This design was run with a modified .lib file in place of the original IHP SG13G2 PDK's. Gate delays, capacitances and power were changed (see the excerpt below), so these are not the results of the original IHP SG13G2. The PDK's .lef, .gds and wire RC files are unchanged.

$ cat src/rtl/pipelined_adder_if.sv
// Operand/result handshake bundle for pipelined_adder.
// master drives operands and Out_ready; slave is the adder.
interface pipelined_adder_if #(
  parameter int unsigned WIDTH = 32
) ();

  logic             In_valid;
  logic             In_ready;
  logic [WIDTH-1:0] A;
  logic [WIDTH-1:0] B;
  logic             Cin;
  logic             Sub;
  logic             Out_valid;
  logic             Out_ready;
  logic [WIDTH-1:0] S;
  logic             Cout;
  logic             Overflow;

  modport master (
    output In_valid, A, B, Cin, Sub, Out_ready,
    input  In_ready, Out_valid, S, Cout, Overflow
  );

  modport slave (
    input  In_valid, A, B, Cin, Sub, Out_ready,
    output In_ready, Out_valid, S, Cout, Overflow
  );

endinterface

$ cat src/rtl/pipelined_adder.sv
// Pipelined segmented adder/subtractor: one SEG-bit segment per stage, carry registered between stages.
// Optional signed saturation of S on overflow when PIPE_ADDER_SAT_EN is defined.
module pipelined_adder #(
  parameter int unsigned WIDTH = 32,
  parameter int unsigned SEG   = 8
) (
  input logic              Clk,
  input logic              Reset,
  pipelined_adder_if.slave bus
);

  localparam int unsigned STAGES = WIDTH / SEG;
  localparam int unsigned SEGW   = SEG + 1;

  logic             adv;
  logic             xfer;
  logic [WIDTH-1:0] b_eff;
  logic             c0;

  // Global stall: every stage moves only when the output slot is free or being taken.
  assign adv          = !bus.Out_valid || bus.Out_ready;
  assign bus.In_ready = adv && !Reset;
  assign xfer         = bus.In_valid && bus.In_ready;
  assign b_eff        = bus.Sub ? ~bus.B : bus.B;
  assign c0           = bus.Sub | bus.Cin;

  for (genvar k = 0; k < STAGES; k++) begin : g_stg
    localparam int unsigned LOW = k * SEG;
    localparam int unsigned REM = WIDTH - LOW;

    logic             vld_in;
    logic             cy_in;
    logic [REM-1:0]   a_in;
    logic [REM-1:0]   b_in;
    logic [SEG:0]     seg;
    logic [LOW+SEG-1:0] sum_d;

    if (k == 0) begin : g_head
      assign vld_in = xfer;
      assign cy_in  = c0;
      assign a_in   = bus.A;
      assign b_in   = b_eff;
      assign sum_d  = seg[SEG-1:0];
    end else begin : g_link
      assign vld_in = g_stg[k-1].g_reg.vld_q;
      assign cy_in  = g_stg[k-1].g_reg.cy_q;
      assign a_in   = g_stg[k-1].g_reg.a_q;
      assign b_in   = g_stg[k-1].g_reg.b_q;
      assign sum_d  = {seg[SEG-1:0], g_stg[k-1].g_reg.sum_q};
    end

    assign seg = SEGW'(a_in[SEG-1:0]) + SEGW'(b_in[SEG-1:0]) + SEGW'(cy_in);

    if (k < STAGES - 1) begin : g_reg
      logic                 vld_q;
      logic                 cy_q;
      logic [REM-SEG-1:0]   a_q;
      logic [REM-SEG-1:0]   b_q;
      logic [LOW+SEG-1:0]   sum_q;

      // Intermediate stage: keep low sum bits, carry and the not-yet-added operand bits.
      always_ff @(posedge Clk) begin
        if (Reset) begin
          vld_q <= 1'b0;
          cy_q  <= 1'b0;
          a_q   <= '0;
          b_q   <= '0;
          sum_q <= '0;
        end else if (adv) begin
          vld_q <= vld_in;
          cy_q  <= seg[SEG];
          a_q   <= a_in[REM-1:SEG];
          b_q   <= b_in[REM-1:SEG];
          sum_q <= sum_d;
        end
      end
    end else begin : g_out
      logic             vld_q;
      logic             cout_q;
      logic             ovf_q;
      logic [WIDTH-1:0] s_q;
      logic             ovf_c;
      logic [WIDTH-1:0] s_c;

      // The top segment still carries the sign bits of A and Beff.
      always_comb begin
        ovf_c = (a_in[SEG-1] == b_in[SEG-1]) && (sum_d[WIDTH-1] != a_in[SEG-1]);
        s_c   = sum_d;
`ifdef PIPE_ADDER_SAT_EN
        if (ovf_c) begin
          s_c = a_in[SEG-1] ? {1'b1, {(WIDTH-1){1'b0}}} : {1'b0, {(WIDTH-1){1'b1}}};
        end
`endif
      end

      always_ff @(posedge Clk) begin
        if (Reset) begin
          vld_q  <= 1'b0;
          cout_q <= 1'b0;
          ovf_q  <= 1'b0;
          s_q    <= '0;
        end else if (adv) begin
          vld_q  <= vld_in;
          cout_q <= seg[SEG];
          ovf_q  <= ovf_c;
          s_q    <= s_c;
        end
      end

      assign bus.Out_valid = vld_q;
      assign bus.S         = s_q;
      assign bus.Cout      = cout_q;
      assign bus.Overflow  = ovf_q;
    end
  end

endmodule

$ cat src/flat_wrapper.sv
// flat-port wrapper written by rule: the top's interface ports become plain ports
module pipelined_adder_flat 
#(
  parameter int unsigned WIDTH = 32,
  parameter int unsigned SEG   = 8
)
  (Clk, Reset, bus_In_valid, bus_A, bus_B, bus_Cin, bus_Sub, bus_Out_ready, bus_In_ready, bus_Out_valid, bus_S, bus_Cout, bus_Overflow);
  pipelined_adder_if #(.WIDTH(WIDTH)) bus_i ();
  input logic Clk;
  input logic Reset;
  input wire logic [$bits(bus_i.In_valid)-1:0] bus_In_valid;
  input wire logic [$bits(bus_i.A)-1:0] bus_A;
  input wire logic [$bits(bus_i.B)-1:0] bus_B;
  input wire logic [$bits(bus_i.Cin)-1:0] bus_Cin;
  input wire logic [$bits(bus_i.Sub)-1:0] bus_Sub;
  input wire logic [$bits(bus_i.Out_ready)-1:0] bus_Out_ready;
  output wire logic [$bits(bus_i.In_ready)-1:0] bus_In_ready;
  output wire logic [$bits(bus_i.Out_valid)-1:0] bus_Out_valid;
  output wire logic [$bits(bus_i.S)-1:0] bus_S;
  output wire logic [$bits(bus_i.Cout)-1:0] bus_Cout;
  output wire logic [$bits(bus_i.Overflow)-1:0] bus_Overflow;
  assign bus_i.In_valid = bus_In_valid;
  assign bus_i.A = bus_A;
  assign bus_i.B = bus_B;
  assign bus_i.Cin = bus_Cin;
  assign bus_i.Sub = bus_Sub;
  assign bus_i.Out_ready = bus_Out_ready;
  assign bus_In_ready = bus_i.In_ready;
  assign bus_Out_valid = bus_i.Out_valid;
  assign bus_S = bus_i.S;
  assign bus_Cout = bus_i.Cout;
  assign bus_Overflow = bus_i.Overflow;
  pipelined_adder #(.WIDTH(WIDTH), .SEG(SEG)) u_core (.Clk(Clk), .Reset(Reset), .bus(bus_i));
endmodule
$ cat config.mk
export PLATFORM = ihp-sg13g2
export DESIGN_NAME = pipelined_adder_flat
export DESIGN_NICKNAME = d
export VERILOG_FILES = /design/src/rtl/pipelined_adder_if.sv /design/src/rtl/pipelined_adder.sv /design/src/flat_wrapper.sv
export SDC_FILE = /design/constraint.sdc
export NUM_CORES = 1
export LEC_CHECK = 0
export BUFFER_PORTS_ARGS = -buffer_cell sg13g2_buf_2
export CORE_ASPECT_RATIO = 1.25
export CORE_MARGIN = 22
export CORE_UTILIZATION = 54
export CTS_BUF_LIST = sg13g2_buf_8
export CTS_CLUSTER_DIAMETER = 40
export DETAILED_ROUTE_END_ITERATION = 6
export LIB_FILES = /design/modified/sg13g2_stdcell_typ_1p20V_25C.lib
export PLACE_DENSITY = 0.78
export SYNTH_ARGS = -nofsm -noshare
export SYNTH_HDL_FRONTEND = slang
export SYNTH_SLANG_ARGS = --single-unit
$ cat constraint.sdc
create_clock -name Clk -period 1.9 [get_ports Clk]
set_input_delay 0.38 -clock Clk [delete_from_list [all_inputs] [get_ports Clk]]
set_output_delay 0.38 -clock Clk [all_outputs]
set_load 0.01 [all_outputs]
$ cat ihp-sg13g2_excerpts/config.mk
# Excerpt of ihp-sg13g2/config.mk
# A value set with ?= is a default, which the design's own settings replace.
export DONT_USE_CELLS += \
sg13g2_lgcp_1 \
sg13g2_sighold \
sg13g2_slgcp_1 \
sg13g2_dfrbp_2
export CORE_MARGIN ?= 17.5
export PLACE_DENSITY ?= 0.65
export MIN_ROUTING_LAYER    ?= Metal2
export MAX_ROUTING_LAYER    ?= Metal5
$ cat ihp-sg13g2_excerpts/tech.lef
# Excerpt of ihp-sg13g2/lef/sg13g2_tech.lef
LAYER Metal1
  TYPE ROUTING ;
  DIRECTION HORIZONTAL ;
  PITCH 0.42 ;
  WIDTH 0.16 ;
END Metal1
LAYER Metal2
  TYPE ROUTING ;
  DIRECTION VERTICAL ;
  PITCH 0.48 ;
  WIDTH 0.20 ;
END Metal2
LAYER Metal3
  TYPE ROUTING ;
  DIRECTION HORIZONTAL ;
  PITCH 0.42 ;
  WIDTH 0.20 ;
END Metal3
LAYER Metal4
  TYPE ROUTING ;
  DIRECTION VERTICAL ;
  PITCH 0.48 ;
  WIDTH 0.20 ;
END Metal4
LAYER Metal5
  TYPE ROUTING ;
  DIRECTION HORIZONTAL ;
  PITCH 0.42 ;
  WIDTH 0.20 ;
END Metal5
# Excerpt of ihp-sg13g2/lef/sg13g2_stdcell.lef
SITE CoreSite
  CLASS CORE ;
  SIZE 0.48 BY 3.78 ;
END CoreSite
$ cat ihp-sg13g2_excerpts/setRC.tcl
# Excerpt of ihp-sg13g2/setRC.tcl
# Resistance in kohm and capacitance in pF, per um of wire. Final timing uses extracted values instead.
set_layer_rc -layer Metal2 -resistance 2.53519E-03 -capacitance 1.69121E-04
set_layer_rc -layer Metal3 -resistance 1.54329E-03 -capacitance 1.82832E-04
set_layer_rc -layer Metal4 -resistance 6.31424E-04 -capacitance 1.66454E-04
set_layer_rc -layer Metal5 -resistance 6.84051E-04 -capacitance 8.57431E-05
set_wire_rc -signal -resistance 2.07259E-03 -capacitance 1.73072E-04
set_wire_rc -clock -resistance 2.48603E-03 -capacitance 1.44812E-04
$ cat ihp-sg13g2_excerpts/modified/cells.lib
/* modified .lib (not the original values) */
/* Excerpt of the modified library that the flow read. Cells: for some kinds of gate, the type with
   the most instances after synthesis of the first run. Some cells of the worst setup path after
   synthesis of the first run are included. Some of that path's arcs have their delay table, with
   only the index points near the path's slews and loads. Of an arc's conditions, only those that
   set its delay on the path are kept. Further tables are examples, with their first few index
   points only. Other cells, attributes and tables are omitted. */
/* /design/modified/sg13g2_stdcell_typ_1p20V_25C.lib (modified) */
library (sg13g2_stdcell_typ_1p20V_25C) {
  delay_model : table_lookup;
  capacitive_load_unit (1,pf);
  leakage_power_unit : "1pW";
  time_unit : "1ns";
  voltage_unit : "1V";
  input_threshold_pct_fall : 50;
  input_threshold_pct_rise : 50;
  nom_voltage : 1.2;
  output_threshold_pct_fall : 50;
  output_threshold_pct_rise : 50;
  slew_lower_threshold_pct_fall : 20;
  slew_lower_threshold_pct_rise : 20;
  slew_upper_threshold_pct_fall : 80;
  slew_upper_threshold_pct_rise : 80;
  power_lut_template (POWER_7x7ds1) {
    variable_1 : input_transition_time;
    variable_2 : total_output_net_capacitance;
  }
  lu_table_template (TIMING_DELAY_7x7ds1) {
    variable_1 : input_net_transition;
    variable_2 : total_output_net_capacitance;
  }
  power_lut_template (passive_POWER_7x1ds1) {
    variable_1 : input_transition_time;
  }
  cell (sg13g2_a21o_1) {
    area : 12.7008;
    pin (X) {
      direction : "output";
      function : "((A1*A2)+B1)";
      max_capacitance : 0.3;
      timing () {
        related_pin : "B1";
        timing_sense : positive_unate;
        timing_type : combinational;
        when : "(A1 * !A2)";
        cell_fall (TIMING_DELAY_7x7ds1) {
          index_1 ("0.0966, 0.174");
          index_2 ("0.001, 0.0234");
          values ( \
            "0.15809, 0.24192", \
            "0.188544, 0.274334" \
          );
        }
      }
    }
    pin (A1) {
      direction : "input";
      capacitance : 0.00350568;
      rise_capacitance : 0.00349587;
      fall_capacitance : 0.0035155;
    }
    pin (A2) {
      direction : "input";
      capacitance : 0.00362147;
      rise_capacitance : 0.00367829;
      fall_capacitance : 0.00356463;
    }
    pin (B1) {
      direction : "input";
      capacitance : 0.0033948;
      rise_capacitance : 0.00347779;
      fall_capacitance : 0.00331183;
    }
  }
  cell (sg13g2_a21oi_1) {
    area : 9.072;
    cell_leakage_power : 100.74;
    pin (Y) {
      direction : "output";
      function : "!((A1*A2)+B1)";
      max_capacitance : 0.3;
      timing () {
        related_pin : "A2";
        timing_sense : negative_unate;
        timing_type : combinational;
        cell_rise (TIMING_DELAY_7x7ds1) {
          index_1 ("0.0186, 0.0966");
          index_2 ("0.001, 0.0234");
          values ( \
            "0.0708797, 0.240522", \
            "0.107231, 0.283332" \
          );
        }
      }
      internal_power () {
        related_pin : "B1";
        rise_power (POWER_7x7ds1) {
          index_1 ("0.0186, 0.0966");
          index_2 ("0.001, 0.0234, 0.039");
          values ( \
            "0.00238116, 0.00285625, 0.00281243", \
            "0.00231805, 0.00259201, 0.00264301" \
          );
        }
      }
    }
    pin (A1) {
      direction : "input";
      capacitance : 0.00388796;
      rise_capacitance : 0.00385184;
      fall_capacitance : 0.00392408;
    }
    pin (A2) {
      direction : "input";
      capacitance : 0.00393384;
      rise_capacitance : 0.00399361;
      fall_capacitance : 0.00387408;
    }
    pin (B1) {
      direction : "input";
      capacitance : 0.00371299;
      rise_capacitance : 0.00380395;
      fall_capacitance : 0.00362205;
    }
  }
  cell (sg13g2_a221oi_1) {
    area : 14.5152;
    pin (Y) {
      direction : "output";
      function : "!((A1*A2)+(B1*B2)+C1)";
      max_capacitance : 0.3;
      timing () {
        related_pin : "B2";
        timing_sense : negative_unate;
        timing_type : combinational;
        when : "(A1 * !A2 * B1 * !C1)";
        cell_rise (TIMING_DELAY_7x7ds1) {
          index_1 ("0.0186, 0.0966");
          index_2 ("0.001, 0.0234, 0.039");
          values ( \
            "0.138463, 0.395901, 0.572957", \
            "0.175784, 0.435491, 0.612977" \
          );
        }
      }
    }
    pin (A1) {
      direction : "input";
      capacitance : 0.00382685;
      rise_capacitance : 0.00379421;
      fall_capacitance : 0.00385949;
    }
    pin (A2) {
      direction : "input";
      capacitance : 0.00387319;
      rise_capacitance : 0.00393548;
      fall_capacitance : 0.00381091;
    }
    pin (B1) {
      direction : "input";
      capacitance : 0.00377264;
      rise_capacitance : 0.00376191;
      fall_capacitance : 0.00378338;
    }
    pin (B2) {
      direction : "input";
      capacitance : 0.00389656;
      rise_capacitance : 0.00397997;
      fall_capacitance : 0.00381316;
    }
    pin (C1) {
      direction : "input";
      capacitance : 0.00368411;
      rise_capacitance : 0.00378405;
      fall_capacitance : 0.00358417;
    }
  }
  cell (sg13g2_and2_1) {
    area : 9.072;
    cell_leakage_power : 114.216;
    pin (X) {
      direction : "output";
      function : "(A*B)";
      max_capacitance : 0.3;
      timing () {
        related_pin : "A";
        timing_sense : positive_unate;
        timing_type : combinational;
        cell_rise (TIMING_DELAY_7x7ds1) {
          index_1 ("0.0186, 0.0966");
          index_2 ("0.001, 0.0234");
          values ( \
            "0.117347, 0.239095", \
            "0.174322, 0.297794" \
          );
        }
      }
    }
    pin (A) {
      direction : "input";
      capacitance : 0.00244086;
      rise_capacitance : 0.0024426;
      fall_capacitance : 0.00243911;
    }
    pin (B) {
      direction : "input";
      capacitance : 0.00243468;
      rise_capacitance : 0.00248592;
      fall_capacitance : 0.00238343;
    }
  }
  cell (sg13g2_buf_1) {
    area : 7.2576;
    cell_leakage_power : 58.468;
    pin (X) {
      direction : "output";
      function : "A";
      max_capacitance : 0.3;
      timing () {
        related_pin : "A";
        timing_sense : positive_unate;
        timing_type : combinational;
        cell_fall (TIMING_DELAY_7x7ds1) {
          index_1 ("0.0186, 0.0966");
          index_2 ("0.0234, 0.039, 0.0648");
          values ( \
            "0.11868, 0.157051, 0.220185", \
            "0.15635, 0.194794, 0.257978" \
          );
        }
      }
    }
    pin (A) {
      direction : "input";
      capacitance : 0.00282924;
      rise_capacitance : 0.00286591;
      fall_capacitance : 0.00279256;
    }
  }
  cell (sg13g2_dfrbpq_1) {
    area : 48.9888;
    cell_leakage_power : 290.994;
    pin (Q) {
      direction : "output";
      function : "IQ";
      max_capacitance : 0.3;
      timing () {
        related_pin : "CLK";
        timing_sense : non_unate;
        timing_type : rising_edge;
        cell_rise (TIMING_DELAY_7x7ds1) {
          index_1 ("0.0186, 0.0966, 0.174");
          index_2 ("0.001, 0.0234, 0.039");
          values ( \
            "0.165691, 0.234849, 0.280764", \
            "0.205516, 0.275284, 0.321322", \
            "0.232725, 0.302365, 0.348391" \
          );
        }
      }
    }
    pin (CLK) {
      direction : "input";
      capacitance : 0.00337901;
      rise_capacitance : 0.00362261;
      fall_capacitance : 0.00309481;
      internal_power () {
        rise_power (passive_POWER_7x1ds1) {
          index_1 ("0.0186, 0.0966, 0.174");
          values ( \
            "0.0117096, 0.0113001, 0.0113281" \
          );
        }
      }
    }
    pin (D) {
      direction : "input";
      capacitance : 0.00173194;
      rise_capacitance : 0.00171963;
      fall_capacitance : 0.00174426;
    }
    pin (RESET_B) {
      direction : "input";
      capacitance : 0.00620573;
      rise_capacitance : 0.00621784;
      fall_capacitance : 0.00619562;
    }
    ff (IQ,IQN) {
      clear : "RESET_B'";
      clocked_on : "CLK";
      next_state : "D";
    }
  }
  cell (sg13g2_inv_1) {
    area : 5.4432;
    cell_leakage_power : 44.1022;
    pin (Y) {
      direction : "output";
      function : "!(A)";
      max_capacitance : 0.3;
      timing () {
        related_pin : "A";
        timing_sense : negative_unate;
        timing_type : combinational;
        cell_rise (TIMING_DELAY_7x7ds1) {
          index_1 ("0.0186, 0.0966, 0.174");
          index_2 ("0.001, 0.0234");
          values ( \
            "0.0267341, 0.110366", \
            "0.0517834, 0.165593", \
            "0.0642971, 0.209339" \
          );
        }
      }
    }
    pin (A) {
      direction : "input";
      capacitance : 0.00278143;
      rise_capacitance : 0.00283162;
      fall_capacitance : 0.00273124;
    }
  }
  cell (sg13g2_mux2_1) {
    area : 18.144;
    cell_leakage_power : 128.096;
    pin (X) {
      direction : "output";
      function : "(!S*A0)+(S*A1)";
      max_capacitance : 0.3;
      timing () {
        related_pin : "S";
        timing_sense : negative_unate;
        timing_type : combinational;
        when : "(A0 * !A1)";
        cell_fall (TIMING_DELAY_7x7ds1) {
          index_1 ("0.0966, 0.174, 0.3294");
          index_2 ("0.001, 0.0234");
          values ( \
            "0.180592, 0.249897", \
            "0.202929, 0.272111", \
            "0.234971, 0.304251" \
          );
        }
      }
    }
    pin (A0) {
      direction : "input";
      capacitance : 0.00305861;
      rise_capacitance : 0.00310531;
      fall_capacitance : 0.00301189;
    }
    pin (A1) {
      direction : "input";
      capacitance : 0.00317307;
      rise_capacitance : 0.00321959;
      fall_capacitance : 0.00312655;
    }
    pin (S) {
      direction : "input";
      capacitance : 0.00555534;
      rise_capacitance : 0.00560625;
      fall_capacitance : 0.00550443;
    }
  }
  cell (sg13g2_nand2_1) {
    area : 7.2576;
    cell_leakage_power : 43.0602;
    pin (Y) {
      direction : "output";
      function : "!(A*B)";
      max_capacitance : 0.3;
      internal_power () {
        related_pin : "B";
        rise_power (POWER_7x7ds1) {
          index_1 ("0.0186, 0.0966");
          index_2 ("0.001, 0.0234, 0.039");
          values ( \
            "0.00234014, 0.00251714, 0.00248753", \
            "0.00215713, 0.00235383, 0.00236007" \
          );
        }
      }
    }
    pin (A) {
      direction : "input";
      capacitance : 0.00256848;
      rise_capacitance : 0.0026056;
      fall_capacitance : 0.00253136;
    }
    pin (B) {
      direction : "input";
      capacitance : 0.00265053;
      rise_capacitance : 0.00275547;
      fall_capacitance : 0.00254558;
    }
  }
  cell (sg13g2_nand2b_1) {
    area : 9.072;
    pin (Y) {
      direction : "output";
      function : "!(!A_N*B)";
      max_capacitance : 0.3;
      timing () {
        related_pin : "B";
        timing_sense : negative_unate;
        timing_type : combinational;
        cell_rise (TIMING_DELAY_7x7ds1) {
          index_1 ("0.0186, 0.0966, 0.174");
          index_2 ("0.001, 0.0234, 0.039");
          values ( \
            "0.0394966, 0.136636, 0.202206", \
            "0.0790322, 0.20208, 0.26928", \
            "0.0999215, 0.254403, 0.329101" \
          );
        }
      }
    }
    pin (A_N) {
      direction : "input";
      capacitance : 0.00199554;
      rise_capacitance : 0.00202217;
      fall_capacitance : 0.00196891;
    }
    pin (B) {
      direction : "input";
      capacitance : 0.00269258;
      rise_capacitance : 0.0027979;
      fall_capacitance : 0.00258727;
    }
  }
  cell (sg13g2_nand3_1) {
    area : 9.072;
    pin (Y) {
      direction : "output";
      function : "!(A*B*C)";
      max_capacitance : 0.3;
      timing () {
        related_pin : "C";
        timing_sense : negative_unate;
        timing_type : combinational;
        cell_fall (TIMING_DELAY_7x7ds1) {
          index_1 ("0.0186, 0.0966");
          index_2 ("0.001, 0.0234");
          values ( \
            "0.0862982, 0.290695", \
            "0.125168, 0.337882" \
          );
        }
      }
    }
    pin (A) {
      direction : "input";
      capacitance : 0.002563;
      rise_capacitance : 0.00259501;
      fall_capacitance : 0.00253098;
    }
    pin (B) {
      direction : "input";
      capacitance : 0.00267845;
      rise_capacitance : 0.00277227;
      fall_capacitance : 0.00258462;
    }
    pin (C) {
      direction : "input";
      capacitance : 0.00265146;
      rise_capacitance : 0.00275922;
      fall_capacitance : 0.0025437;
    }
  }
  cell (sg13g2_nor2_1) {
    area : 7.2576;
    cell_leakage_power : 40.6325;
    pin (Y) {
      direction : "output";
      function : "!(A+B)";
      max_capacitance : 0.3;
      timing () {
        related_pin : "A";
        timing_sense : negative_unate;
        timing_type : combinational;
        cell_rise (TIMING_DELAY_7x7ds1) {
          index_1 ("0.0186, 0.0966");
          index_2 ("0.001, 0.0234");
          values ( \
            "0.0562102, 0.231709", \
            "0.0879182, 0.273414" \
          );
        }
      }
    }
    pin (A) {
      direction : "input";
      capacitance : 0.00258458;
      rise_capacitance : 0.00256035;
      fall_capacitance : 0.0026088;
    }
    pin (B) {
      direction : "input";
      capacitance : 0.0024812;
      rise_capacitance : 0.00254385;
      fall_capacitance : 0.00241854;
    }
  }
  cell (sg13g2_o21ai_1) {
    area : 9.072;
    cell_leakage_power : 98.7792;
    pin (Y) {
      direction : "output";
      function : "!((A1+A2)*B1)";
      max_capacitance : 0.3;
      timing () {
        related_pin : "A1";
        timing_sense : negative_unate;
        timing_type : combinational;
        cell_rise (TIMING_DELAY_7x7ds1) {
          index_1 ("0.0186, 0.0966");
          index_2 ("0.001, 0.0234");
          values ( \
            "0.0882308, 0.295188", \
            "0.12586, 0.337962" \
          );
        }
      }
    }
    pin (A1) {
      direction : "input";
      capacitance : 0.0032704;
      rise_capacitance : 0.00336025;
      fall_capacitance : 0.00318055;
    }
    pin (A2) {
      direction : "input";
      capacitance : 0.00324038;
      rise_capacitance : 0.00342171;
      fall_capacitance : 0.00305905;
    }
    pin (B1) {
      direction : "input";
      capacitance : 0.00311334;
      rise_capacitance : 0.00320063;
      fall_capacitance : 0.00302605;
    }
  }
  cell (sg13g2_or2_1) {
    area : 9.072;
    cell_leakage_power : 59.7454;
    pin (X) {
      direction : "output";
      function : "(A+B)";
      max_capacitance : 0.3;
      timing () {
        related_pin : "A";
        timing_sense : positive_unate;
        timing_type : combinational;
        cell_rise (TIMING_DELAY_7x7ds1) {
          index_1 ("0.0186, 0.0966, 0.174");
          index_2 ("0.001, 0.0234, 0.039");
          values ( \
            "0.069331, 0.150479, 0.203902", \
            "0.115042, 0.196834, 0.250322", \
            "0.144521, 0.227383, 0.28082" \
          );
        }
      }
    }
    pin (A) {
      direction : "input";
      capacitance : 0.00274031;
      rise_capacitance : 0.00272982;
      fall_capacitance : 0.00275079;
    }
    pin (B) {
      direction : "input";
      capacitance : 0.0025498;
      rise_capacitance : 0.00260735;
      fall_capacitance : 0.00249225;
    }
  }
  cell (sg13g2_tiehi) {
    area : 7.2576;
    cell_leakage_power : 38.3236;
    pin (L_HI) {
      direction : "output";
      function : "1";
    }
  }
  cell (sg13g2_xnor2_1) {
    area : 14.5152;
    cell_leakage_power : 95.4358;
    pin (Y) {
      direction : "output";
      function : "!(A^B)";
      max_capacitance : 0.3;
      timing () {
        related_pin : "A";
        timing_sense : non_unate;
        timing_type : combinational;
        cell_rise (TIMING_DELAY_7x7ds1) {
          index_1 ("0.0186, 0.0966, 0.174");
          index_2 ("0.001, 0.0234");
          values ( \
            "0.0549401, 0.188279", \
            "0.0827572, 0.220769", \
            "0.100038, 0.248831" \
          );
        }
      }
    }
    pin (A) {
      direction : "input";
      capacitance : 0.00652128;
      rise_capacitance : 0.00655978;
      fall_capacitance : 0.00648278;
    }
    pin (B) {
      direction : "input";
      capacitance : 0.00590244;
      rise_capacitance : 0.00592715;
      fall_capacitance : 0.00587773;
    }
  }
}
The following results are with the modified .lib, not the original.
# --- The excerpt's cells in the synthesized netlist of the first run ---
synth_cell_usage:
  columns: ["cell", "n", "area_um2"]
  rows:
  - ["nand2_1", 298, 2162.8]
  - ["dfrbpq_1", 185, 9062.9]
  - ["a21oi_1", 172, 1560.4]
  - ["nor2_1", 92, 667.7]
  - ["buf_1", 72, 522.5]
  - ["xnor2_1", 43, 624.2]
  - ["o21ai_1", 40, 362.9]
  - ["nand3_1", 23, 208.7]
  - ["inv_1", 19, 103.4]
  - ["or2_1", 17, 154.2]
  - ["and2_1", 10, 90.7]
  - ["nand2b_1", 10, 90.7]
  - ["mux2_1", 8, 145.2]
  - ["a221oi_1", 7, 101.6]
  - ["a21o_1", 5, 63.5]
  - ["tiehi", 1, 7.3]
  - ["types not in the excerpt (14)", 120, 1391.3]
  - ["all cells", 1122, 17319.9]

# --- Slew, load and delay along the worst setup path after synthesis of the first run ---
# OpenSTA, ideal clock, no wires.
synth_path_start:
  path_type: "input port to flip-flop"
  port_arrival_ns: 0.3800
synth_arcs:
  columns: ["cell", "arc", "edge_in_out", "input_slew_ns", "load_pF", "cell_delay_ns"]
  rows:
  - ["buf_1", "A to X", "fall to fall", 0.0000, 0.0246, 0.1125]
  - ["nand2b_1", "B to Y", "fall to rise", 0.0914, 0.0028, 0.0859]
  - ["nand3_1", "C to Y", "rise to fall", 0.0616, 0.0064, 0.1578]
  - ["a21o_1", "B1 to X", "fall to fall", 0.1334, 0.0038, 0.1832]
  - ["a221oi_1", "B2 to Y", "fall to rise", 0.0413, 0.0080, 0.2306]
  - ["nand2b_1", "A_N to Y", "rise to rise", 0.2187, 0.0097, 0.2131]
  - ["mux2_1", "S to X", "rise to fall", 0.1052, 0.0039, 0.1920]
  - ["a21oi_1", "A2 to Y", "fall to rise", 0.0406, 0.0017, 0.0866]
synth_path_end:
  arrival_time_ns: 1.6418
  t_required_ns: 1.7572
  slack_ns: 0.1153

The following results are with the modified .lib, not the original.
==> impl_results.md, run 1 <==
- CTS Hold Bufs: 0
- Top cell type's share of synthesized area: 0.523
- TritonCTS clock tree: done
- CORE AREA: 0.0314 sq mm
- Max-fanout violation count: 1
- Ports: 106
- Seq pwr share: 0.584
- Starting DRT DRC Count: 344
- Crit start category: flip-flop
- Final setup vio count: 0
- DR DRC count: 0
- P_int: 8.48 mW
- Antenna cells: 0
- Largest net degree at the start of global routing: 17
- FF-to-FF path depth: 8
- Avg Cell Area, Syn: 15.4 sq um
- Worst-skew pair later-pin latency: about 370 ps
- Synth top area cells: dfrbpq_1 52%, nand2_1 12%, a21oi_1 9.0%, nor2_1 3.9%, xnor2_1 3.6%
- Most instantiated cells after synthesis: 298 x nand2_1, 185 x dfrbpq_1, 172 x a21oi_1
- Power share of the combinational group: 0.069
- First-pass GRT wire length: 49900 um
- CP max FO: 5
- Mapped Area: between 0.015 and 0.02 sq mm
- Crit Path Category: flip-flop to flip-flop
- Cts bufs inserted: 49
- Fin crit share: 0.928
- Post-route clock skew: 5.88 ps
- Ys flop type: dfrbpq_1
- Die ar.: 0.0499 sq mm
- Fraction of layout cells with a size suffix above 1: 0.127
- Root Buffer: buf_8
- Post-DR wirelength/cell: between 20 and 25 um
- Power share of the clock group: 0.346
- GRT Residual Overflow: 0
- Routed WL: 30900 um
- Measured slew at the worst slew-check pin: 379 ps
- Pwr dens: approximately 480 mW/mm^2
- Die width: 204 um
- Min Hold Slack: 248 ps
- Worst endpoint required time: around 2100 ps
- Post-route ant nets: 0
- Worst Path Arrival: 1990 ps
- Worst hold path cell count: 3
- Worst Hold Class: primary input to flip-flop
- All-Layer GR Usage: 0.0839
- Placed cell area: slightly above 0.02 sq mm
- GP Congestion: roughly 0.52
- Num rows: 52
- Dpl hpwl: 24200 um
- Drt first pass iters: 5
- Switch share: 0.170
- Final hold vios: 0
- Post-route cell area: 0.0214 sq mm
- Net load switching power: 1.74 mW
- Seq/Total Area, Yosys: 0.523
- Failing checks: fanout limit
- # Taps: 0
- Tmin final: 1760 ps
- Maximum clock insertion buffer count: 3
- Clk slew on worst S/H paths: 30 ps
- Clock sinks: 185
- Final Max Tran Viols: 0
- DIE HEIGHT: 244 um
- Maxcap violations: 0
- Vias per inst: ~5.4
- Initial antenna violation count: 0
- Outcome: finished, violations left
- P&R area growth vs syn: 23.8%
- Final Net Count: 1597
- Slew HR: 0.849
- Max Fclk: 567 MHz
- Yosys reg bits: ~190
- Synth cell types: 30
- Leak pwr: 460 nW
- H-tree Lvls: 5
- PortBufs: between 100 and 150
- YS warnings: 1
- Post-Syn Instances: 1122
- Leading area contributor after synthesis: dfrbpq_1
- Vias in the first global route: 8470
- Crit end category: flip-flop
- Starting density of the core: 0.551
- Cell with the most instances after synthesis: nand2_1
- Total vias in the final route: 8208
- Peak VDD IR: 12.4 mV
[worst paths after layout]
path                                                                    from                                           end  slack [ps]
worst max register to register     u_core.g_stg[0].g_reg.b_q[0]$_SDFFE_PP0P_  u_core.g_stg[1].g_reg.sum_q[14]$_SDFFE_PP0P_         140
worst max-delay path               u_core.g_stg[0].g_reg.b_q[0]$_SDFFE_PP0P_  u_core.g_stg[1].g_reg.sum_q[14]$_SDFFE_PP0P_         140
worst min register to register  u_core.g_stg[1].g_reg.sum_q[12]$_SDFFE_PP0P_  u_core.g_stg[1].g_reg.sum_q[12]$_SDFFE_PP0P_         350
worst min-delay path                                               bus_A[29]    u_core.g_stg[0].g_reg.a_q[21]$_SDFFE_PP0P_         250
[metal layers]
layer	track usage	wire (um)	vias to the layer above	part of all wire
Metal1	-	-	4478	-
Metal2	0.217	17100	3593	0.55
Metal3	0.129	13000	137	0.42
Metal4	0.00108	809	0	0.026
Metal5	0	0	-	0
[final cells by class]
cell class | instances | area [sq um]
fillers | 1594 | 9980
flip-flops and latches | 185 | 9070
multi-input cells | 841 | 7630
repair buffers | 246 | 2100
tie cells | 185 | 1340
clock buffers | 49 | 1160
inverters | 19 | 103
clock inverters | 7 | 38.1
[registers in the layout, summed over array words and instances (netlist names)]
name                      cells
u_core.g_stg.g_reg.b_q       48
u_core.bus.Cout               1
u_core.g_stg.g_reg.vld_q      3
u_core.bus.Overflow           1
u_core.g_stg.g_reg.sum_q     48
u_core.g_stg.g_reg.a_q       48
u_core.bus.Out_valid          1
u_core.bus.S                 32
u_core.g_stg.g_reg.cy_q       3
[metrics by stage]
step	setup WS, ps	instances	setup TNS [ps]	utilization	power (mW)
after floorplan	115	1306	0	-	6.48
after global placement	-55.5	1470	-202	0.641	6.69
after detailed placement	-106	1472	-528	0.642	6.72
after CTS	41.8	1530	0	0.680	10.3
after global routing	-14.4	1532	-14.4	0.682	10.5
final	138	1532	0	0.682	10.2
[kinds of logic (layout without fill, tap and decap cells)]
| group | Yosys count | after routing | share of synthesized area |
|---|---|---|---|
| multiplexers | 8 | 8 | 0.00838 |
| flip-flops | 185 | 185 | 0.523 |
| AND/OR/NAND/NOR | 516 | 516 | 0.233 |
| buffers and inverters | 95 | 321 | 0.0382 |
| other | 1 | 185 | 0.000419 |
| AO/OA/AOI/OAI | 236 | 236 | 0.129 |
| XOR/XNOR | 81 | 81 | 0.0679 |
[critical path, cell delays in order, from the launching register on]
cell	delay, ps
dfrbpq_2	230
o21ai_1	150
a21o_2	220
a221oi_1	290
buf_2	210
a21oi_1	110
o21ai_1	170
xnor2_1	140
a21oi_1	110
[power by group through the flow]
stage	logic (mW)	registers (mW)	clock network [mW]
floorplan	0.482	6.00	0
finish	0.708	5.98	3.54
global placement	0.675	6.02	0
global route	0.792	5.99	3.76
detailed placement	0.692	6.03	0
CTS	0.696	5.97	3.59
[placed cells by master (no fill, tap or decap), types with 17 or more instances in the layout]
cell / netlist / layout
buf_1: 72 / 117
inv_1: 19 / 26
buf_2: 4 / 122
nor3_1: 38 / 38
xor2_1: 38 / 38
nor2_1: 92 / 90
o21ai_1: 40 / 40
a21oi_1: 172 / 168
xnor2_1: 43 / 43
nand2_1: 298 / 296
buf_8: 0 / 54
tiehi: 1 / 185
nand3_1: 23 / 23
dfrbpq_1: 185 / 181
or2_1: 17 / 17
[repair_timing]
item / in CTS / in global routing
setup buffers: 2 / 2
pin swaps: 1 / 11
gates resized for setup: 0 / 15
endpoints found under the setup margin: 2 / 8
endpoints found under the hold margin: 0 / 0
Note: power is estimated with default switching activity, not from simulation.
==> run 2, diff against run 1 <==
--- a/config.mk
+++ b/config.mk
@@ -5,6 +5,7 @@
 export SDC_FILE = /design/constraint.sdc
 export NUM_CORES = 1
 export LEC_CHECK = 0
+export ABC_CLOCK_PERIOD_IN_PS = 1900
 export BUFFER_PORTS_ARGS = -buffer_cell sg13g2_buf_2
 export CORE_ASPECT_RATIO = 1.25
 export CORE_MARGIN = 22
@@ -12,8 +13,10 @@
 export CTS_BUF_LIST = sg13g2_buf_8
 export CTS_CLUSTER_DIAMETER = 40
 export DETAILED_ROUTE_END_ITERATION = 6
+export GPL_TIMING_DRIVEN = 0
 export LIB_FILES = /design/modified/sg13g2_stdcell_typ_1p20V_25C.lib
 export PLACE_DENSITY = 0.78
+export REMOVE_ABC_BUFFERS = 1
 export SYNTH_ARGS = -nofsm -noshare
 export SYNTH_HDL_FRONTEND = slang
 export SYNTH_SLANG_ARGS = --single-unit
The following results are with the modified .lib, not the original.
==> impl_results.md, run 2 (same netlist as run 1, synthesis figures left out) <==
- Slew HR: 0.838
- Filler cell count: 1555
- Cts bufs inserted: 49
- TritonCTS clock tree: done
- Max Fclk: 538 MHz
- R2R setup slack: about 41 ps
- Tmin final: 1860 ps
- Final hold vios: 0
- Max-fanout violation count: 1
- Pwr dens: 478 mW/mm^2
- # Taps: 0
- Post-DR wirelength/cell: between 20 and 25 um
- Storage cell area: 0.00908 sq mm
- CTS Hold Bufs: 0
- Worst endpoint required time: 2120 ps
- Starting density of the core: 0.551
- Non-Filler Instances: 1527
- Core Util, Final: 0.686
- Crit Path Category: flip-flop to flip-flop
- Vias per inst: 5.49
- Routed WL: 33700 um
- Post-route clock skew: 5.93 ps
- Worst Path Arrival: 2080 ps
- Worst hold path cell count: 3
- Antenna cells: 0
- Placed cells: 1439
- P&R area growth vs syn: 24.4%
- Most frequent cells in the layout: 295 x nand2_1, 185 x tiehi, 178 x dfrbpq_1
- Initial antenna violation count: 0
- H-tree Lvls: 5
- Die ar.: between 0.04 and 0.05 sq mm
- Hold Path Sink: u_core.g_stg[0].g_reg.a_q[13]$_SDFFE_PP0P_
- Root Buffer: buf_8
- Footprint of the multi-input gates: 0.00764 sq mm
- Final setup vio count: 0
- Num rows: 52
- Crit end category: flip-flop
- FF-to-FF End: u_core.g_stg[1].g_reg.cy_q$_SDFFE_PP0P_
- Worst Hold Class: primary input to flip-flop
- GP Congestion: ~0.51
- Total vias in the final route: 8380
- PortBufs: 105
- DIE HEIGHT: 244 um
- Fin crit share: 0.979
- Final Net Count: 1592
- Failing checks: fanout limit
- Min Hold Slack: between 200 and 250 ps
- Dpl hpwl: 25100 um
- All-Layer GR Usage: 0.0921
- DR DRC count: 0
- Clk slew on worst S/H paths: roughly 30 ps
- Vias in the first global route: between 8000 and 9000
- Leak pwr: 463 nW
- Fraction of layout cells with a size suffix above 1: 0.136
- Worst-skew pair later-pin latency: ~370 ps
- Hold_sp: bus_A[21]
- Maximum clock insertion buffer count: 3
- Final Max Tran Viols: 0
- Power Total: 10.3 mW
- Maxcap violations: 0
- RSZ-0062 raised after global routing: yes
- CORE AREA: 0.0314 sq mm
- Ports: 106
- Starting DRT DRC Count: 439
- Post-route ant nets: 0
- Biggest regs: u_core.g_stg.g_reg.a_q (48), u_core.g_stg.g_reg.b_q (48), u_core.g_stg.g_reg.sum_q (48)
- Drt first pass iters: 4
- Reg2reg start: u_core.g_stg[0].g_reg.a_q[1]$_SDFFE_PP0P_
- First-pass GRT wire length: 53800 um
- GRT Residual Overflow: 0
- Largest net degree at the start of global routing: 17
- Die width: around 200 um
- Outcome: finished, violations left
- Commonest non-fill, non-tap cell in the layout: nand2_1
- CP max FO: 7
- Crit start category: flip-flop
- Peak VDD IR: around 7 mV
- Measured slew at the worst slew-check pin: around 400 ps
- Clock sinks: between 150 and 200
- FF-to-FF path depth: 8
==> run 2: changes by cell type in the layout (fill, tap and decap cells not counted), moves of 3 or more <==
cell / delta
buf_4: +4
buf_8: +3
dfrbpq_2: +3
inv_1: -3
buf_2: -5
dfrbpq_1: -3
buf_1: -8
==> run 2: power by group <==
group	internal (mW)	switching (mW)
clock	2.28	1.29
combinational	0.340	0.405
sequential	5.88	0.0962
==> run 2: area by class of cell <==
class | instances | share of cell area
clock buffers | 49 | 0.0537
clock inverters | 7 | 0.00177
multi-input cells | 841 | 0.355
tie cells | 185 | 0.0623
inverters | 19 | 0.00522
repair buffers | 241 | 0.101
flip-flops and latches | 185 | 0.421
==> run 2: metrics by stage <==
| stage | setup slack (ps) | TNS [ps] | cell area (sq um) |
|---|---|---|---|
| finish | 40.8 | 0 | 21500 |
| detailed placement | -2040 | -24700 | 19800 |
| CTS | 1.89 | 0 | 21400 |
| global placement | -9140 | -1249590 | 19000 |
| floorplan | -4010 | -617250 | 18100 |
| global route | -94.4 | -333 | 21500 |
==> run 2: how the worst max path moves through the flow <==
| stage | startpoint | endpoint | cells after the start |
|---|---|---|---|
| 6_report | u_core.g_stg[0].g_reg.a_q[1]$_SDFFE_PP0P_ | u_core.g_stg[1].g_reg.cy_q$_SDFFE_PP0P_ | 8 |
| 5_1_grt | u_core.g_stg[1].g_reg.b_q[0]$_SDFFE_PP0P_ | u_core.g_stg[2].g_reg.cy_q$_SDFFE_PP0P_ | 9 |
| 4_1_cts | u_core.g_stg[0].g_reg.a_q[0]$_SDFFE_PP0P_ | u_core.g_stg[1].g_reg.cy_q$_SDFFE_PP0P_ | 8 |
| 3_5_place_dp | Reset | u_core.g_stg[0].g_reg.sum_q[6]$_SDFFE_PP0P_ | 15 |
| 3_3_place_gp | bus_Out_ready | u_core.g_stg[0].g_reg.sum_q[6]$_SDFFE_PP0P_ | 8 |
| 2_1_floorplan | bus_Out_ready | u_core.g_stg[0].g_reg.sum_q[6]$_SDFFE_PP0P_ | 7 |
==> run 2: worst max-delay path: stages, from the launching register on <==
cell,delay [ps]
dfrbpq_1,280
nor2_2,120
a21o_2,210
a221oi_1,250
a221oi_1,230
buf_2,150
a21oi_2,140
nand4_1,240
o21ai_1,100
==> run 2: what timing repair did <==
item / in CTS / in global routing
pin swaps: 12 / 24
setup buffers: 23 / 16
setup endpoints to repair: 23 / 22
resized for setup: 49 / 25
==> run 2: metal layers <==
metal,share of wire,vias up,routed length (um),GRT usage
Metal1,-,4472,-,-
Metal2,0.57,3749,19100,0.250
Metal3,0.40,159,13600,0.131
Metal4,0.030,0,1020,0.00217
Metal5,0,-,0,0
==> run 3, diff against run 2 <==
--- a/config.mk
+++ b/config.mk
@@ -15,6 +15,7 @@
 export DETAILED_ROUTE_END_ITERATION = 6
 export GPL_TIMING_DRIVEN = 0
 export LIB_FILES = /design/modified/sg13g2_stdcell_typ_1p20V_25C.lib
+export MAX_ROUTING_LAYER = Metal4
 export PLACE_DENSITY = 0.78
 export REMOVE_ABC_BUFFERS = 1
 export SYNTH_ARGS = -nofsm -noshare
The following results are with the modified .lib, not the original.
==> impl_results.md, run 3 (same netlist as run 1, synthesis figures left out) <==
- Outcome: finished, violations left
- Failing checks: fanout limit
- GR peak layer: Metal2
- Power Total: 10.3 mW
- Worst Path Arrival: 2080 ps
- RSZ-0062 raised after global routing: yes
- Placed cells: between 1000 and 1500
- Total vias in the final route: around 8400
- P&R area growth vs syn: 24.3%
- Die ar.: 0.0499 sq mm
- CTS Hold Bufs: 0
- TritonCTS clock tree: done
- Final hold vios: 0
- Max-fanout violation count: 1
- Min Hold Slack: 242 ps
- Maxcap violations: 0
- GRT Residual Overflow: 0
- Worst-skew pair later-pin latency: 370 ps
- Storage cell area: just over 0.009 sq mm
- Vias in the first global route: roughly 8500
- CP max FO: 4
- Antenna cells: 0
- Post-DR wirelength/cell: 22.2 um
- Final worst slack: around 41 ps
- First-pass GRT wire length: 53900 um
- Routed WL: around 34000 um
- Peak VDD IR: 7.04 mV
- Die width: 204 um
- Fin crit share: 0.978
- GR Util Metal4: 0.00217
- Final Net Count: ~1600
- Final setup vio count: 0
- Worst endpoint required time: about 2100 ps
- Filler cell count: approximately 1600
- Switch share: 0.174
- Maximum clock insertion buffer count: 3
- P_int: 8.50 mW
- DIE HEIGHT: 244 um
- R2R setup slack: 40 ps
- Dpl ws: -2040 ps
- GP Congestion: around 0.63
- Crit start category: flip-flop
- H-tree Lvls: 5
- Post-route ant nets: 0
- Non-Filler Instances: 1526
- Largest net degree at the start of global routing: 17
- Ports: 106
- Crit end category: flip-flop
- Crit Path Category: flip-flop to flip-flop
- Slew HR: 0.833
- Initial antenna violation count: 0
- Dpl hpwl: 25100 um
- Net load switching power: 1.79 mW
- CORE AREA: 0.0314 sq mm
- DR DRC count: 0
- PortBufs: 105
- Measured slew at the worst slew-check pin: 418 ps
- Root Buffer: buf_8
- Power share of the clock group: 0.347
- Biggest regs: u_core.g_stg.g_reg.a_q (48), u_core.g_stg.g_reg.b_q (48), u_core.g_stg.g_reg.sum_q (48)
- Pwr dens: 478 mW/mm^2
- Final Max Tran Viols: 0
- Starting density of the core: 0.551
- Cts bufs inserted: 49
- Tmin final: 1860 ps
- Most frequent cells in the layout: 295 x nand2_1, 185 x tiehi, 178 x dfrbpq_1
- Drt first pass iters: 4
- Seq pwr share: 0.581
- Starting DRT DRC Count: approximately 460
- Footprint of the multi-input gates: 0.00764 sq mm
- Num rows: 52
- # Taps: 0
- Clock sinks: approximately 190
- Power share of the combinational group: 0.072
- Vias per inst: ~5.5
- All-Layer GR Usage: 0.128
- Commonest non-fill, non-tap cell in the layout: nand2_1
- Max Fclk: 538 MHz
- GRT Metal2 Usage: 0.250
- Metal3 Usage GRT: 0.131
- Clk slew on worst S/H paths: 30 ps
- Core Util, Final: 0.685
- Leak pwr: around 460 nW
- Worst Hold Class: primary input to flip-flop
- Fraction of layout cells with a size suffix above 1: 0.135
- Post-route clock skew: 5.51 ps
[run 3: cell count changes in the layout (fill, tap and decap cells not counted)]
cell,previous run,this run
buf_2,117,116
[run 3: area by class of cell]
class | count | area share
Inverter | 19 | 0.00522
Multi-Input combinational cell | 841 | 0.355
Clock buffer | 49 | 0.0537
Tie cell | 185 | 0.0624
Sequential cell | 185 | 0.421
Clock inverter | 7 | 0.00177
Timing Repair Buffer | 240 | 0.101
[run 3: worst paths after layout]
check | start | to | cells after the start
worst max-delay path | u_core.g_stg[0].g_reg.b_q[0]$_SDFFE_PP0P_ | u_core.g_stg[1].g_reg.cy_q$_SDFFE_PP0P_ | 8
worst min register to register | u_core.g_stg[2].g_reg.sum_q[22]$_SDFFE_PP0P_ | u_core.g_stg[2].g_reg.sum_q[22]$_SDFFE_PP0P_ | 2
worst min-delay path | bus_A[19] | u_core.g_stg[0].g_reg.a_q[11]$_SDFFE_PP0P_ | 3
worst max register to register | u_core.g_stg[0].g_reg.b_q[0]$_SDFFE_PP0P_ | u_core.g_stg[1].g_reg.cy_q$_SDFFE_PP0P_ | 8
[run 3: metrics by stage]
step           instance area, sq um  TNS [ps]
2_1_floorplan                 18100   -617250
3_3_place_gp                  19000  -1249590
3_5_place_dp                  19800    -24700
4_1_cts                       21400         0
5_1_grt                       21500      -338
6_report                      21500         0
[run 3: power by group through the flow]
stage,clock (mW),combinational [mW],sequential [mW]
6_report,3.57,0.746,5.98
5_1_grt,3.79,0.829,5.99
4_1_cts,3.62,0.726,5.97
3_5_place_dp,0,0.684,6.03
3_3_place_gp,0,0.684,6.02
2_1_floorplan,0,0.445,6.00
[run 3: worst max-delay path: stages, from the launching register on]
cell and delay, ps:
dfrbpq_2 210, o21ai_1 160, a21o_2 250, a221oi_1 240, a221oi_1 230, buf_2 150, a21oi_2 140, nand4_1 240
o21ai_1 100
[run 3: timing repair]
action / CTS / global route
hold endpoints to repair: 0 / 0
setup buffers: 23 / 15
pin swaps: 12 / 24
gates resized for setup: 49 / 25
endpoints found under the setup margin: 23 / 22
[run 3: layer usage]
metal | vias to the layer above | wire [um]
Metal1 | 4469 | -
Metal2 | 3731 | 19100
Metal3 | 177 | 13500
Metal4 | 0 | 1200
Metal5 | - | 0
